<file path="config.mk">
export PLATFORM = asap7
export DESIGN_NAME = cls16_pipe
export DESIGN_NICKNAME = d
export VERILOG_FILES = /design/src/rtl/cls16_pipe_pkg.sv /design/src/rtl/cls16_pipe_bblg4.sv /design/src/rtl/cls16_pipe.sv
export SDC_FILE = /design/constraint.sdc
export NUM_CORES = 1
export LEC_CHECK = 0
export BUFFER_PORTS_ARGS = -buffer_cell BUFx2_ASAP7_75t_R
export CAP_MARGIN = 10
export CORE_ASPECT_RATIO = 1.2
export CORE_UTILIZATION = 45
export CORNER = BC
export DETAILED_ROUTE_END_ITERATION = 8
export PLACE_DENSITY = 0.78
export RECOVER_POWER = 50
export SETUP_SLACK_MARGIN = 10.0
export SKIP_LAST_GASP = 1
export SYNTH_ARGS = -nofsm -noshare
export SYNTH_HDL_FRONTEND = slang
export SYNTH_SLANG_ARGS = --single-unit
</file>
<file path="constraint.sdc">
# times in ps, capacitances in fF
create_clock -name clk -period 520 [get_ports clk]
set_clock_uncertainty 10 [all_clocks]
set_input_delay 52 -clock clk [delete_from_list [all_inputs] [get_ports clk]]
set_output_delay 52 -clock clk [all_outputs]
set_load 2 [all_outputs]
</file>
<file path="src/rtl/cls16_pipe_pkg.sv">
// Shared definitions for the pipelined 16-bit borrow-lookahead subtractor.
// Holds the fixed geometry and the stage-1 payload carried between pipeline registers.
package cls16_pipe_pkg;

   localparam int CLS_WIDTH  = 16;
   localparam int CLS_GROUP  = 4;
   localparam int CLS_NGROUP = 4;

   typedef struct packed {
      logic [CLS_WIDTH-1:0]  p;
      logic [CLS_WIDTH-1:0]  g;
      logic [CLS_NGROUP-1:0] G;
      logic [CLS_NGROUP-1:0] P;
      logic                  c0;
      logic                  a_msb;
      logic                  b_msb;
   } cls_s1_t;

endpackage

</file>
<file path="src/rtl/cls16_pipe_bblg4.sv">
// 4-bit borrow-lookahead generator: in-group carries plus group generate/propagate.
// Carries are in the add direction (c = not-borrow), since the subtract runs as A + ~B + ~Bin.
module bblg4
   import cls16_pipe_pkg::*;
(
   input  logic [CLS_GROUP-1:0] g,
   input  logic [CLS_GROUP-1:0] p,
   input  logic                 cin,
   output logic [CLS_GROUP-1:0] c,
   output logic                 G,
   output logic                 P
);

   assign c[0] = cin;
   assign c[1] = g[0] | (p[0] & cin);
   assign c[2] = g[1] | (p[1] & g[0]) | (p[1] & p[0] & cin);
   assign c[3] = g[2] | (p[2] & g[1]) | (p[2] & p[1] & g[0]) | (p[2] & p[1] & p[0] & cin);

   assign G = g[3] | (p[3] & g[2]) | (p[3] & p[2] & g[1]) | (p[3] & p[2] & p[1] & g[0]);
   assign P = &p;

endmodule

</file>
<file path="src/rtl/cls16_pipe.sv">
// Two-stage pipelined 16-bit borrow-lookahead subtractor, D = A - B - Bin, with
// valid/ready handshake; stage 1 registers bit/group PG, stage 2 registers the result.
module cls16_pipe
   import cls16_pipe_pkg::*;
#(
   parameter int WIDTH = 16,
   parameter int GROUP = 4
)
(
   input  logic             clk,
   input  logic             rst_n,
   input  logic             in_valid,
   output logic             in_ready,
   input  logic [WIDTH-1:0] A,
   input  logic [WIDTH-1:0] B,
   input  logic             Bin,
   output logic             out_valid,
   input  logic             out_ready,
   output logic [WIDTH-1:0] Diff,
   output logic             Bout,
   output logic             Ovf,
   output logic             Zero
);

   if (WIDTH != CLS_WIDTH || GROUP != CLS_GROUP) begin : g_param_check
      $error("cls16_pipe supports only WIDTH=16 and GROUP=4");
   end

   logic s2_load;
   logic vld_p1;
   logic vld_p2;

   assign s2_load  = ~vld_p2 | out_ready;
   assign in_ready = ~vld_p1 | ~vld_p2 | out_ready;

   // Stage 0 -> 1: bit terms of A + ~B and per-group generate/propagate
   logic [WIDTH-1:0]      g_p0;
   logic [WIDTH-1:0]      p_p0;
   logic [CLS_NGROUP-1:0] gg_p0;
   logic [CLS_NGROUP-1:0] gp_p0;
   logic [WIDTH-1:0]      c_p0_unused;
   cls_s1_t               s1_p0;
   cls_s1_t               s1_p1;

   assign g_p0 = A & ~B;
   assign p_p0 = A ^ ~B;

   for (genvar k = 0; k < CLS_NGROUP; k++) begin : g_grp_pg
      bblg4 u_grp_pg (
         .g   (g_p0[CLS_GROUP*k +: CLS_GROUP]),
         .p   (p_p0[CLS_GROUP*k +: CLS_GROUP]),
         .cin (1'b0),
         .c   (c_p0_unused[CLS_GROUP*k +: CLS_GROUP]),
         .G   (gg_p0[k]),
         .P   (gp_p0[k])
      );
   end

   always_comb begin
      s1_p0       = '0;
      s1_p0.p     = p_p0;
      s1_p0.g     = g_p0;
      s1_p0.G     = gg_p0;
      s1_p0.P     = gp_p0;
      s1_p0.c0    = ~Bin;
      s1_p0.a_msb = A[WIDTH-1];
      s1_p0.b_msb = B[WIDTH-1];
   end

   always_ff @(posedge clk or negedge rst_n) begin
      if (!rst_n) begin
         vld_p1 <= 1'b0;
      end else if (in_ready) begin
         vld_p1 <= in_valid;
      end
   end

   always_ff @(posedge clk) begin
      if (in_ready && in_valid) begin
         s1_p1 <= s1_p0;
      end
   end

   // Stage 1 -> 2: second-level lookahead, in-group carries and result flags
   logic [CLS_NGROUP-1:0] cgrp_p1;
   logic                  gall_p1;
   logic                  pall_p1;
   logic                  c16_p1;
   logic [WIDTH-1:0]      c_p1;
   logic [WIDTH-1:0]      diff_p1;
   logic [CLS_NGROUP-1:0] ig_g_unused;
   logic [CLS_NGROUP-1:0] ig_p_unused;

   bblg4 u_lvl2 (
      .g   (s1_p1.G),
      .p   (s1_p1.P),
      .cin (s1_p1.c0),
      .c   (cgrp_p1),
      .G   (gall_p1),
      .P   (pall_p1)
   );

   assign c16_p1 = gall_p1 | (pall_p1 & s1_p1.c0);

   for (genvar k = 0; k < CLS_NGROUP; k++) begin : g_grp_carry
      bblg4 u_grp_carry (
         .g   (s1_p1.g[CLS_GROUP*k +: CLS_GROUP]),
         .p   (s1_p1.p[CLS_GROUP*k +: CLS_GROUP]),
         .cin (cgrp_p1[k]),
         .c   (c_p1[CLS_GROUP*k +: CLS_GROUP]),
         .G   (ig_g_unused[k]),
         .P   (ig_p_unused[k])
      );
   end

   assign diff_p1 = s1_p1.p ^ c_p1;

   logic [WIDTH-1:0] diff_p2;
   logic             bout_p2;
   logic             ovf_p2;
   logic             zero_p2;

   // Result registers reset to zero so the outputs are never X after reset
   always_ff @(posedge clk or negedge rst_n) begin
      if (!rst_n) begin
         vld_p2  <= 1'b0;
         diff_p2 <= '0;
         bout_p2 <= 1'b0;
         ovf_p2  <= 1'b0;
         zero_p2 <= 1'b0;
      end else if (s2_load) begin
         vld_p2 <= vld_p1;
         if (vld_p1) begin
            diff_p2 <= diff_p1;
            bout_p2 <= ~c16_p1;
            ovf_p2  <= (s1_p1.a_msb ^ s1_p1.b_msb) & (diff_p1[WIDTH-1] ^ s1_p1.a_msb);
            zero_p2 <= (diff_p1 == '0);
         end
      end
   end

   assign out_valid = vld_p2;
   assign Diff      = diff_p2;
   assign Bout      = bout_p2;
   assign Ovf       = ovf_p2;
   assign Zero      = zero_p2;

endmodule
</file>
==> results of run 1 <==
[cell families after synthesis]
logic type	Yosys count	share of synthesized area [%]
AO/OA/AOI/OAI	90	21.37
XOR/XNOR	34	11.94
adder cells (fa/ha/maj)	7	2.000
buffers and inverters	50	5.460
flip-flops	60	42.10
other	1	0.09524
AND/OR/NAND/NOR	85	17.05
[synth_stat cells]
cell type / instances
OR4x1: 1
OA21x2: 24
NOR2x1: 12
AND3x1: 13
OAI22x1: 5
TIEHIx1: 1
OR2x4: 1
XOR2x2: 9
AND2x2: 8
MAJx2: 7
AND4x1: 4
XNOR2x1: 2
OA22x2: 1
NAND2x1: 23
AOI21x1: 9
OR2x2: 4
XNOR2x2: 23
AOI22x1: 2
AO21x1: 25
DFFASRHQNx1: 21
NOR3x1: 1
OR3x1: 15
OA211x2: 4
AO31x2: 1
INVx1: 39
AO221x2: 1
OAI21x1: 18
NAND3x1: 3
DFFHQNx1: 39
BUFx2: 11
[state kept, by name, indices dropped and copies added (netlist names)]
signal,count
vld_p1,1
out_valid,1
Ovf,1
s1_p1,39
Zero,1
Diff,16
Bout,1
[routing by layer]
metal	track usage (%)	part of all wire, %	up-vias
M1	-	-	1217
M2	12.58	37	1570
M3	13.77	50	112
M4	2.367	7.7	41
M5	3.449	5.5	0
M6	0	0	0
M7	0	0	-
[how the worst max path moves through the flow]
stage | startpoint | end | slack (ps) | depth (start not counted)
2_1_floorplan | s1_p1[8] | Zero | 321 | 6
3_3_place_gp | out_ready | s1_p1[31] | 250 | 5
3_5_place_dp | out_ready | s1_p1[35] | 248 | 5
4_1_cts | out_valid | s1_p1[35] | 263 | 4
5_1_grt | out_valid | s1_p1[6] | 243 | 4
6_report | out_valid | s1_p1[6] | 249 | 4
[area by class of cell]
| class | count | area share (%) |
|---|---|---|
| Inverter | 39 | 3.142 |
| Multi-Input combinational cell | 216 | 44.28 |
| Clock buffer | 15 | 3.249 |
| Clock inverter | 1 | 0.08056 |
| Timing Repair Buffer | 57 | 7.653 |
| Tie cell | 21 | 1.692 |
| Tap cell | 80 | 4.296 |
| Sequential cell | 60 | 35.61 |
[metrics by stage]
stage | cells | power, mW | hold WS (ps) | setup WS, ps | utilization (%)
2_1_floorplan | 347 | 0.4166 | 23.60 | 320.8 | -
3_3_place_gp | 473 | 0.4591 | 25.03 | 250.1 | 52.94
3_5_place_dp | 473 | 0.4616 | 25.49 | 248.4 | 52.94
4_1_cts | 489 | 0.5999 | 3.944 | 262.8 | 54.76
5_1_grt | 489 | 0.6161 | 1.307 | 242.6 | 54.76
6_report | 489 | 0.5970 | 3.665 | 249.3 | 54.76
[where the power goes]
group | switching [mW] | total, mW | internal (mW)
registers | 0.0280 | 0.249 | 0.221
clock network | 0.0604 | 0.142 | 0.0813
logic | 0.0939 | 0.207 | 0.113
==> flow_metrics.tcl, run 1 <==
set metrics [dict create \
    status "complete, no violations" \
    wl_per_cell_um 1.513 \
    drv_slew 0 \
    hpwl_um 601.4 \
    ff2ff_setup_slack_ps 249 \
    clk_path_buf_depth 2 \
    synth_area_leader_cell "DFFHQNx1" \
    diodes 0 \
    reg2reg_depth 4 \
    crit_chain "OR3x1, AND2x2, NAND2x1, OAI22x1" \
    placed_area_um2 52.49 \
    yosysTopAreaCellShare_pct 24.76 \
    max_cap_viol_count 0 \
    wirelength_um 740 \
    hp-class "in -> async" \
    syn2layout_area_growth_pct 18.22 \
    cts_setup_buffers 0 \
    cts_max_level 3 \
    ant_nets 0 \
    m3RoutedLength_um 370 \
    seqCellArea_um2 19.33 \
    drtIter0Drc 34 \
    die_area_um2 146.6 \
    n_fill_cell 540 \
    cp_max_fo 42 \
    cts_inserted_buffers 9 \
    fp.dieH_um 13.07 \
    initial_core_util_pct 46.32 \
    final_common_cell "BUFx2" \
    syn_area_um2 45.93 \
    powerDensity_mw_per_mm2 10990 \
    grt_max_degree 43 \
    post-route-drc-count 0 \
    ioPinCount 58 \
    avgSynthCellArea_um2 0.1404 \
    grt_use_total_pct 6.572 \
    cts_resized 0 \
    clkTransAtPathRegs_ps 15 \
    wl_m4_um 57 \
    syn-instance-count 327 \
    required_ps 550 \
    finalSetupViolations 0 \
    port_buffers 57 \
    cp-end-kind "flip-flop" \
    grt_pass1_wl_mm 1.216 \
    min_period_ps 270.7 \
    vias_per_cell 6.012 \
    first_global_vias 2874 \
    cp.arrival_ps 300 \
    synth_cell_types 30 \
    vias 2940 \
    slowest_stage "AND2x2" \
    fp.dieW_um 11.22 \
    cp_top_family "simple AND/OR/NAND/NOR gates" \
    cts_tree "built" \
    synth_seq_cells 60 \
    r2r-start "out_valid" \
    crit_type "reg -> reg" \
    vdd_drop_max_mv 2.918 \
    first_pass_iters 4 \
    clk_latency_ps 45 \
    critPathBufInv 0 \
    ys_seq_area_share_pct 42.10 \
    fin_area_um2 54.30 \
    clock-sinks 60 \
    grt_remaining_overflow 0 \
    hold_buffers 0 \
    slew_headroom_pct 49.59 \
    layout_common_cells "BUFx2 (59), INVx1 (40), DFFHQNx1 (39)" \
    core_area_um2 99.14 \
    hold_violations 0 \
    yosysWarningCount 1 \
    ys_top_cells_by_area "DFFHQNx1 (25%), DFFASRHQNx1 (17%), XNOR2x2 (8.0%)" \
    gp_congestion 0.5224 \
    cts_root_buf "BUFx4" \
    multi_input_area_um2 24.04 \
    row_count 40 \
    drt-m2-wl_um 271 \
    tightest_slew_ps 161.3 \
    cellLeakagePower_nw 30.90 \
    max_freq_mhz 3694 \
    tns_ps 0 \
    rsz0062_at_grt "false" \
    drive_gt1_share_pct 37.90 \
    start_kind "flip-flop" \
    slowest_delay_ps 71 \
    nets 441 \
    timing.rr.end "s1_p1[6]" \
    min_period_over_period_pct 52.07 \
]
No activity file was read; power rests on OpenSTA's default activity.
==> inputs of run 2 (changes only) <==
Clock period 520 ps to 250 ps, I/O delays scaled along.
==> run 2 against run 1 <==
  * Global-route usage grew 0.88 points
  * Highest routed layer unchanged
  * Die area is the same
  * Worst setup slack worse by 210 ps
  * Combinational power rose by 110%
==> flow_metrics.tcl, run 2 (synthesis gave the netlist of run 1 again) <==
set metrics [dict create \
    drive_gt1_share_pct 44.42 \
    switchingPower_mw 0.3835 \
    clk_latency_ps 46 \
    clk_path_buf_depth 2 \
    fp.dieW_um 11.22 \
    post-route-drc-count 0 \
    clock-sinks 60 \
    top_usage_layer "M3" \
    drtIter0Drc 101 \
    ff2ff_setup_slack_ps 34 \
    cp.arrival_ps 249 \
    hpwl_um 625.4 \
    top_register "s1_p1" \
    max_freq_mhz 4638 \
    cts_tree "built" \
    status "complete, no violations" \
    p_int_mw 0.8615 \
    vdd_drop_max_mv 5.820 \
    syn2layout_area_growth_pct 25.78 \
    timing.rr.end "s1_p1[11]" \
    cts_setup_buffers 0 \
    port_buffers 57 \
    required_ps 284 \
    use_m4_pct 2.172 \
    pwr-share-comb_pct 35.8 \
    cellLeakagePower_nw 33.41 \
    instances_no_fill 537 \
    powerDensity_mw_per_mm2 21550 \
    use_m3_pct 15.69 \
    slew_headroom_pct 69.32 \
    n_fill_cell 535 \
    hp-class "in -> reg" \
    finalSetupViolations 0 \
    grt_pass1_wl_mm 1.383 \
    fp.dieH_um 13.07 \
    min_period_over_period_pct 86.24 \
    largest_reg_flops 39 \
    crit_path_end "s1_p1[11]" \
    hold_violations 0 \
    tns_ps 0 \
    first_pass_iters 3 \
    gp_congestion 0.5237 \
    final_common_cell "BUFx2" \
    reg2reg_depth 7 \
    tightest_slew_ps 98.17 \
    swShare_pct 30.80 \
    ioPinCount 58 \
    wirelength_um 799 \
    cp_max_fo 13 \
    ant_nets 0 \
    cp-startpoint "out_valid" \
    grt_use_total_pct 7.448 \
    cts_root_buf "BUFx4" \
    min_period_ps 215.6 \
    layout_common_cells "BUFx2 (103), INVx1 (40), DFFHQNx1 (39)" \
    clkTransAtPathRegs_ps 15 \
    vias 3145 \
    die_area_um2 146.6 \
    power_frac_clock_pct 22.6 \
    cp-end-kind "flip-flop" \
    crit_type "reg -> reg" \
    first_global_vias 3200 \
    initial_core_util_pct 46.32 \
    vias_per_cell 5.857 \
    r2r-start "out_valid" \
    cts_inserted_buffers 9 \
    seq_power_share_pct 41.6 \
    core_area_um2 99.14 \
    wl_per_cell_um 1.488 \
    nets 489 \
    drv_slew 0 \
    cts_max_level 3 \
    row_count 40 \
    use_m2_pct 14.44 \
    diodes 0 \
    rsz0062_at_grt "false" \
    start_kind "flip-flop" \
    grt_max_degree 26 \
    grt_remaining_overflow 0 \
    placed_cells 480 \
    max_cap_viol_count 0 \
]
==> run 2: timing repair <==
item,CTS,global route
endpoints found under the hold margin,38,0
resized for setup,0,0
hold buffers,41,0
==> run 2: worst min-delay path by stage <==
stage	to	slack, ps	cells after the start	from
global placement	s1_p1[6]	24	1	s1_p1[6]
floorplan	Bout	-2	0	rst_n
detailed placement	Diff[3]	25	1	rst_n
global route	s1_p1[38]	0.8	3	A[11]
CTS	s1_p1[15]	1	5	A[4]
finish	s1_p1[38]	2	3	A[11]
==> run 2: area by class of cell <==
class,count,area (um^2),area share (%)
Tap cell,80,2.333,4.038
Clock inverter,1,0.04374,0.07572
Sequential cell,60,19.33,33.47
Timing Repair Buffer,105,7.698,13.33
Clock buffer,15,1.691,2.928
Tie cell,21,0.9185,1.590
Multi-Input combinational cell,216,24.04,41.62
Inverter,39,1.706,2.953
==> run 2: layer usage <==
layer | wire, um | vias up
M1 | - | 1314
M2 | 282 | 1655
M3 | 412 | 129
M4 | 58 | 47
M5 | 45 | 0
M6 | 0 | 0
M7 | 0 | -
==> run 2: critical path: stages, from the launching register on <==
cell	delay [ps]
DFFASRHQNx1	53
OR3x1	28
BUFx2	28
NAND2x1	14
BUFx2	31
OR3x1	20
BUFx2	14
OAI21x1	7
==> run 2: power groups by stage <==
stage	Combinational (mW)	Clock (mW)	Sequential, mW
after floorplan	0.345	0	0.521
after global placement	0.432	0	0.528
after detailed placement	0.436	0	0.529
after CTS	0.450	0.284	0.518
after global routing	0.468	0.297	0.523
final	0.445	0.282	0.518
==> run 2: through the flow <==
stage	worst slack, ps	hold slack, ps	utilization (%)	area (um^2)	power [mW]
finish	34.40	2.232	58.26	57.77	1.245
global placement	43.58	24.47	53.56	53.10	0.9593
detailed placement	40.44	24.65	53.56	53.10	0.9641
CTS	41.09	1.362	58.32	57.82	1.252
floorplan	50.81	-1.904	-	46.80	0.8665
global route	28.82	0.8328	58.26	57.77	1.288
==> inputs of run 3 (changes only) <==
Settings changed: ABC_AREA set to 1.
==> run 3 against run 2 <==
  * Non-clock buffer count up 9
  * Via count increased by 5.1%
  * Sequential power down 2%
  * Area after synthesis rose by 3.6%
  * Clock power increased by 4%
  * Worst hold slack worse by 0.39 ps
  * Final cell count grew 9.7%
  * Highest routed layer unchanged
  * Largest cell class unchanged
  * Total power rose by 0.86%
  * Global-route usage fell by 0.15 points
  * Fmax decreased by 1.2%
  * Largest power group unchanged
  * Utilization is 0.17 points lower
==> flow_metrics.tcl, run 3 <==
set metrics [dict create \
    grt_pass1_wl_mm 1.408 \
    port_buffers 57 \
    ff2ff_setup_slack_ps 32 \
    grt_max_degree 22 \
    synth_area_leader_cell "DFFHQNx1" \
    rsz0062_at_grt "false" \
    nets 539 \
    drive_gt1_share_pct 34.52 \
    fin_area_um2 60.08 \
    cts_resized 0 \
    ys_top_cells_by_count "INVx1 (70), AO21x1 (46), NOR2x1 (44), DFFHQNx1 (39), OAI21x1 (30)" \
    utilization_pct 58.10 \
    status "complete, no violations" \
    syn-instance-count 369 \
    cp_max_fo 15 \
    clock-sinks 60 \
    yosysWarningCount 1 \
    initial_core_util_pct 45.99 \
    drv_slew 0 \
    ioPinCount 58 \
    cts_inserted_buffers 9 \
    pwr-share-comb_pct 36.1 \
    hpwl_um 666.9 \
    row_count 41 \
    wl_per_cell_um 1.407 \
    crit_chain "NOR2x1, AND2x2, NOR2x2, BUFx6f, OAI21x1, AO21x1, OAI22x1" \
    synthArstFlopShare_pct 35.00 \
    gp_congestion 0.5389 \
    min_period_over_period_pct 87.32 \
    synth-xor-area-share_pct 8.461 \
    cts_setup_buffers 0 \
    placed_area_um2 54.73 \
    core_area_um2 103.4 \
    hp-class "in -> reg" \
    cts_root_buf "BUFx4" \
    synth-simple-area-share_pct 18.52 \
    syn2layout_area_growth_pct 26.33 \
    slowest_stage "DFFASRHQNx1" \
    power_frac_clock_pct 23.3 \
    min-delay-start "B[4]" \
    wirelength_um 829 \
    crit_type "reg -> reg" \
    powerDensity_mw_per_mm2 20900 \
    largest_reg_flops 39 \
    ys_seq_area_share_pct 40.65 \
    fp.dieW_um 11.38 \
    synthMostInstantiatedCell "INVx1" \
    slew_headroom_pct 78.28 \
    first_global_vias 3291 \
    cp-end-kind "flip-flop" \
    post-route-drc-count 0 \
    min_period_ps 218.3 \
    vdd_drop_max_mv 5.794 \
    worstHoldEndpoint "s1_p1[15]" \
    vias_per_cell 5.610 \
    cts_max_level 3 \
    fp.dieH_um 13.26 \
    swShare_pct 33.89 \
    timing.rr.end "s1_p1[6]" \
    grt_use_total_pct 7.296 \
    min_path_cells 4 \
    slowest_delay_ps 50 \
    layout_common_cells "BUFx2 (109), INVx1 (70), AO21x1 (46)" \
    grt_remaining_overflow 0 \
    diodes 0 \
    max_freq_mhz 4581 \
    switchingPower_mw 0.4255 \
    vias 3304 \
    start_kind "flip-flop" \
    clk_path_buf_depth 2 \
    tightest_slew_ps 69.51 \
    cp-startpoint "out_valid" \
    finalSetupViolations 0 \
    seq_power_share_pct 40.5 \
    top_register "s1_p1" \
    ys_top_cells_by_area "DFFHQNx1 (24%), DFFASRHQNx1 (17%), AO21x1 (8.5%)" \
    syn_area_um2 47.56 \
    required_ps 274 \
    first_pass_iters 4 \
    whs_ps 1.845 \
    synth_comb_area_leader "compound AO/OA/AOI/OAI gates" \
    drtIter0Drc 77 \
    hold_buffers 46 \
    cp.arrival_ps 242 \
    r2r-start "out_valid" \
    synth-main-ff-cell "DFFHQNx1" \
    cts_tree "built" \
    ant_nets 0 \
    synth_seq_cells 60 \
    synth_compound_area_share_pct 22.50 \
    p_int_mw 0.8301 \
    die_area_um2 151.0 \
    clk_latency_ps 46 \
    reg2reg_depth 7 \
    fin_total_pwr_mw 1.256 \
    avgSynthCellArea_um2 0.1289 \
    synth_cell_types 30 \
    cellLeakagePower_nw 32.12 \
    hold_violations 0 \
    yosysTopAreaCellShare_pct 23.91 \
    synthAdderAreaFrac_pct 1.104 \
    tns_ps 0 \
    clkTransAtPathRegs_ps 16 \
    max_cap_viol_count 0 \
    final_common_cell "BUFx2" \
]
## run 3: changes by cell type after synthesis, sizes merged, moves of 4 or more
cell	delta
INV	+32
OR3	-11
OR2	-4
XNOR2	-12
AND3	-5
OAI21	+12
OA21	-16
AO21	+21
NOR2	+33
## run 3: kinds of logic after synthesis
kind of cell    Yosys count
xor+xnor                 25
simple gates             94
fa+ha+maj                 4
other cells               1
flops                    60
compound gates          102
buf+inv                  83
## run 3: worst max path at each step
stage	to	slack, ps	depth (start not counted)
floorplan	s1_p1[11]	66	6
global placement	s1_p1[40]	41	7
detailed placement	s1_p1[41]	35	7
CTS	s1_p1[6]	35	7
global route	s1_p1[6]	24	7
finish	s1_p1[6]	32	7
## run 3: per-stage QoR
step / std cells / setup WS [ps]
after floorplan: 389 / 66.34
after global placement: 524 / 40.90
after detailed placement: 524 / 34.63
after CTS: 586 / 34.88
after global routing: 589 / 24.40
final: 589 / 31.70
## run 3: critical path: cells and delay by family, from the launching register on
| family | cells | cell delay, ps |
|---|---|---|
| simple gates | 3 | 67 |
| compound gates | 3 | 45 |
| buf+inv | 1 | 26 |
| flops | 1 | 50 |
## run 3: power groups by stage
stage | Clock, mW | Combinational [mW] | Sequential [mW]
final | 0.293 | 0.454 | 0.509
after global routing | 0.308 | 0.477 | 0.513
after CTS | 0.296 | 0.456 | 0.510
after detailed placement | 0 | 0.439 | 0.520
after global placement | 0 | 0.434 | 0.518
after floorplan | 0 | 0.357 | 0.507
## run 3: layout make-up
type                    instances  area, um^2
flip-flops and latches         60       19.33
fillers                       552       43.33
clock inverters                 3      0.2333
inverters                      71       3.120
tie cells                      21      0.9185
clock buffers                  13       1.575
multi-input cells             225       24.06
well taps                      82       2.391
repair buffers                114       8.456
## run 3: routing by layer
metal / track usage, % / wire length (um)
M2: 14.61 / 304
M3: 15.05 / 426
M4: 1.949 / 51
M5: 4.090 / 46
M7: 0 / 0
M6: 0 / 0
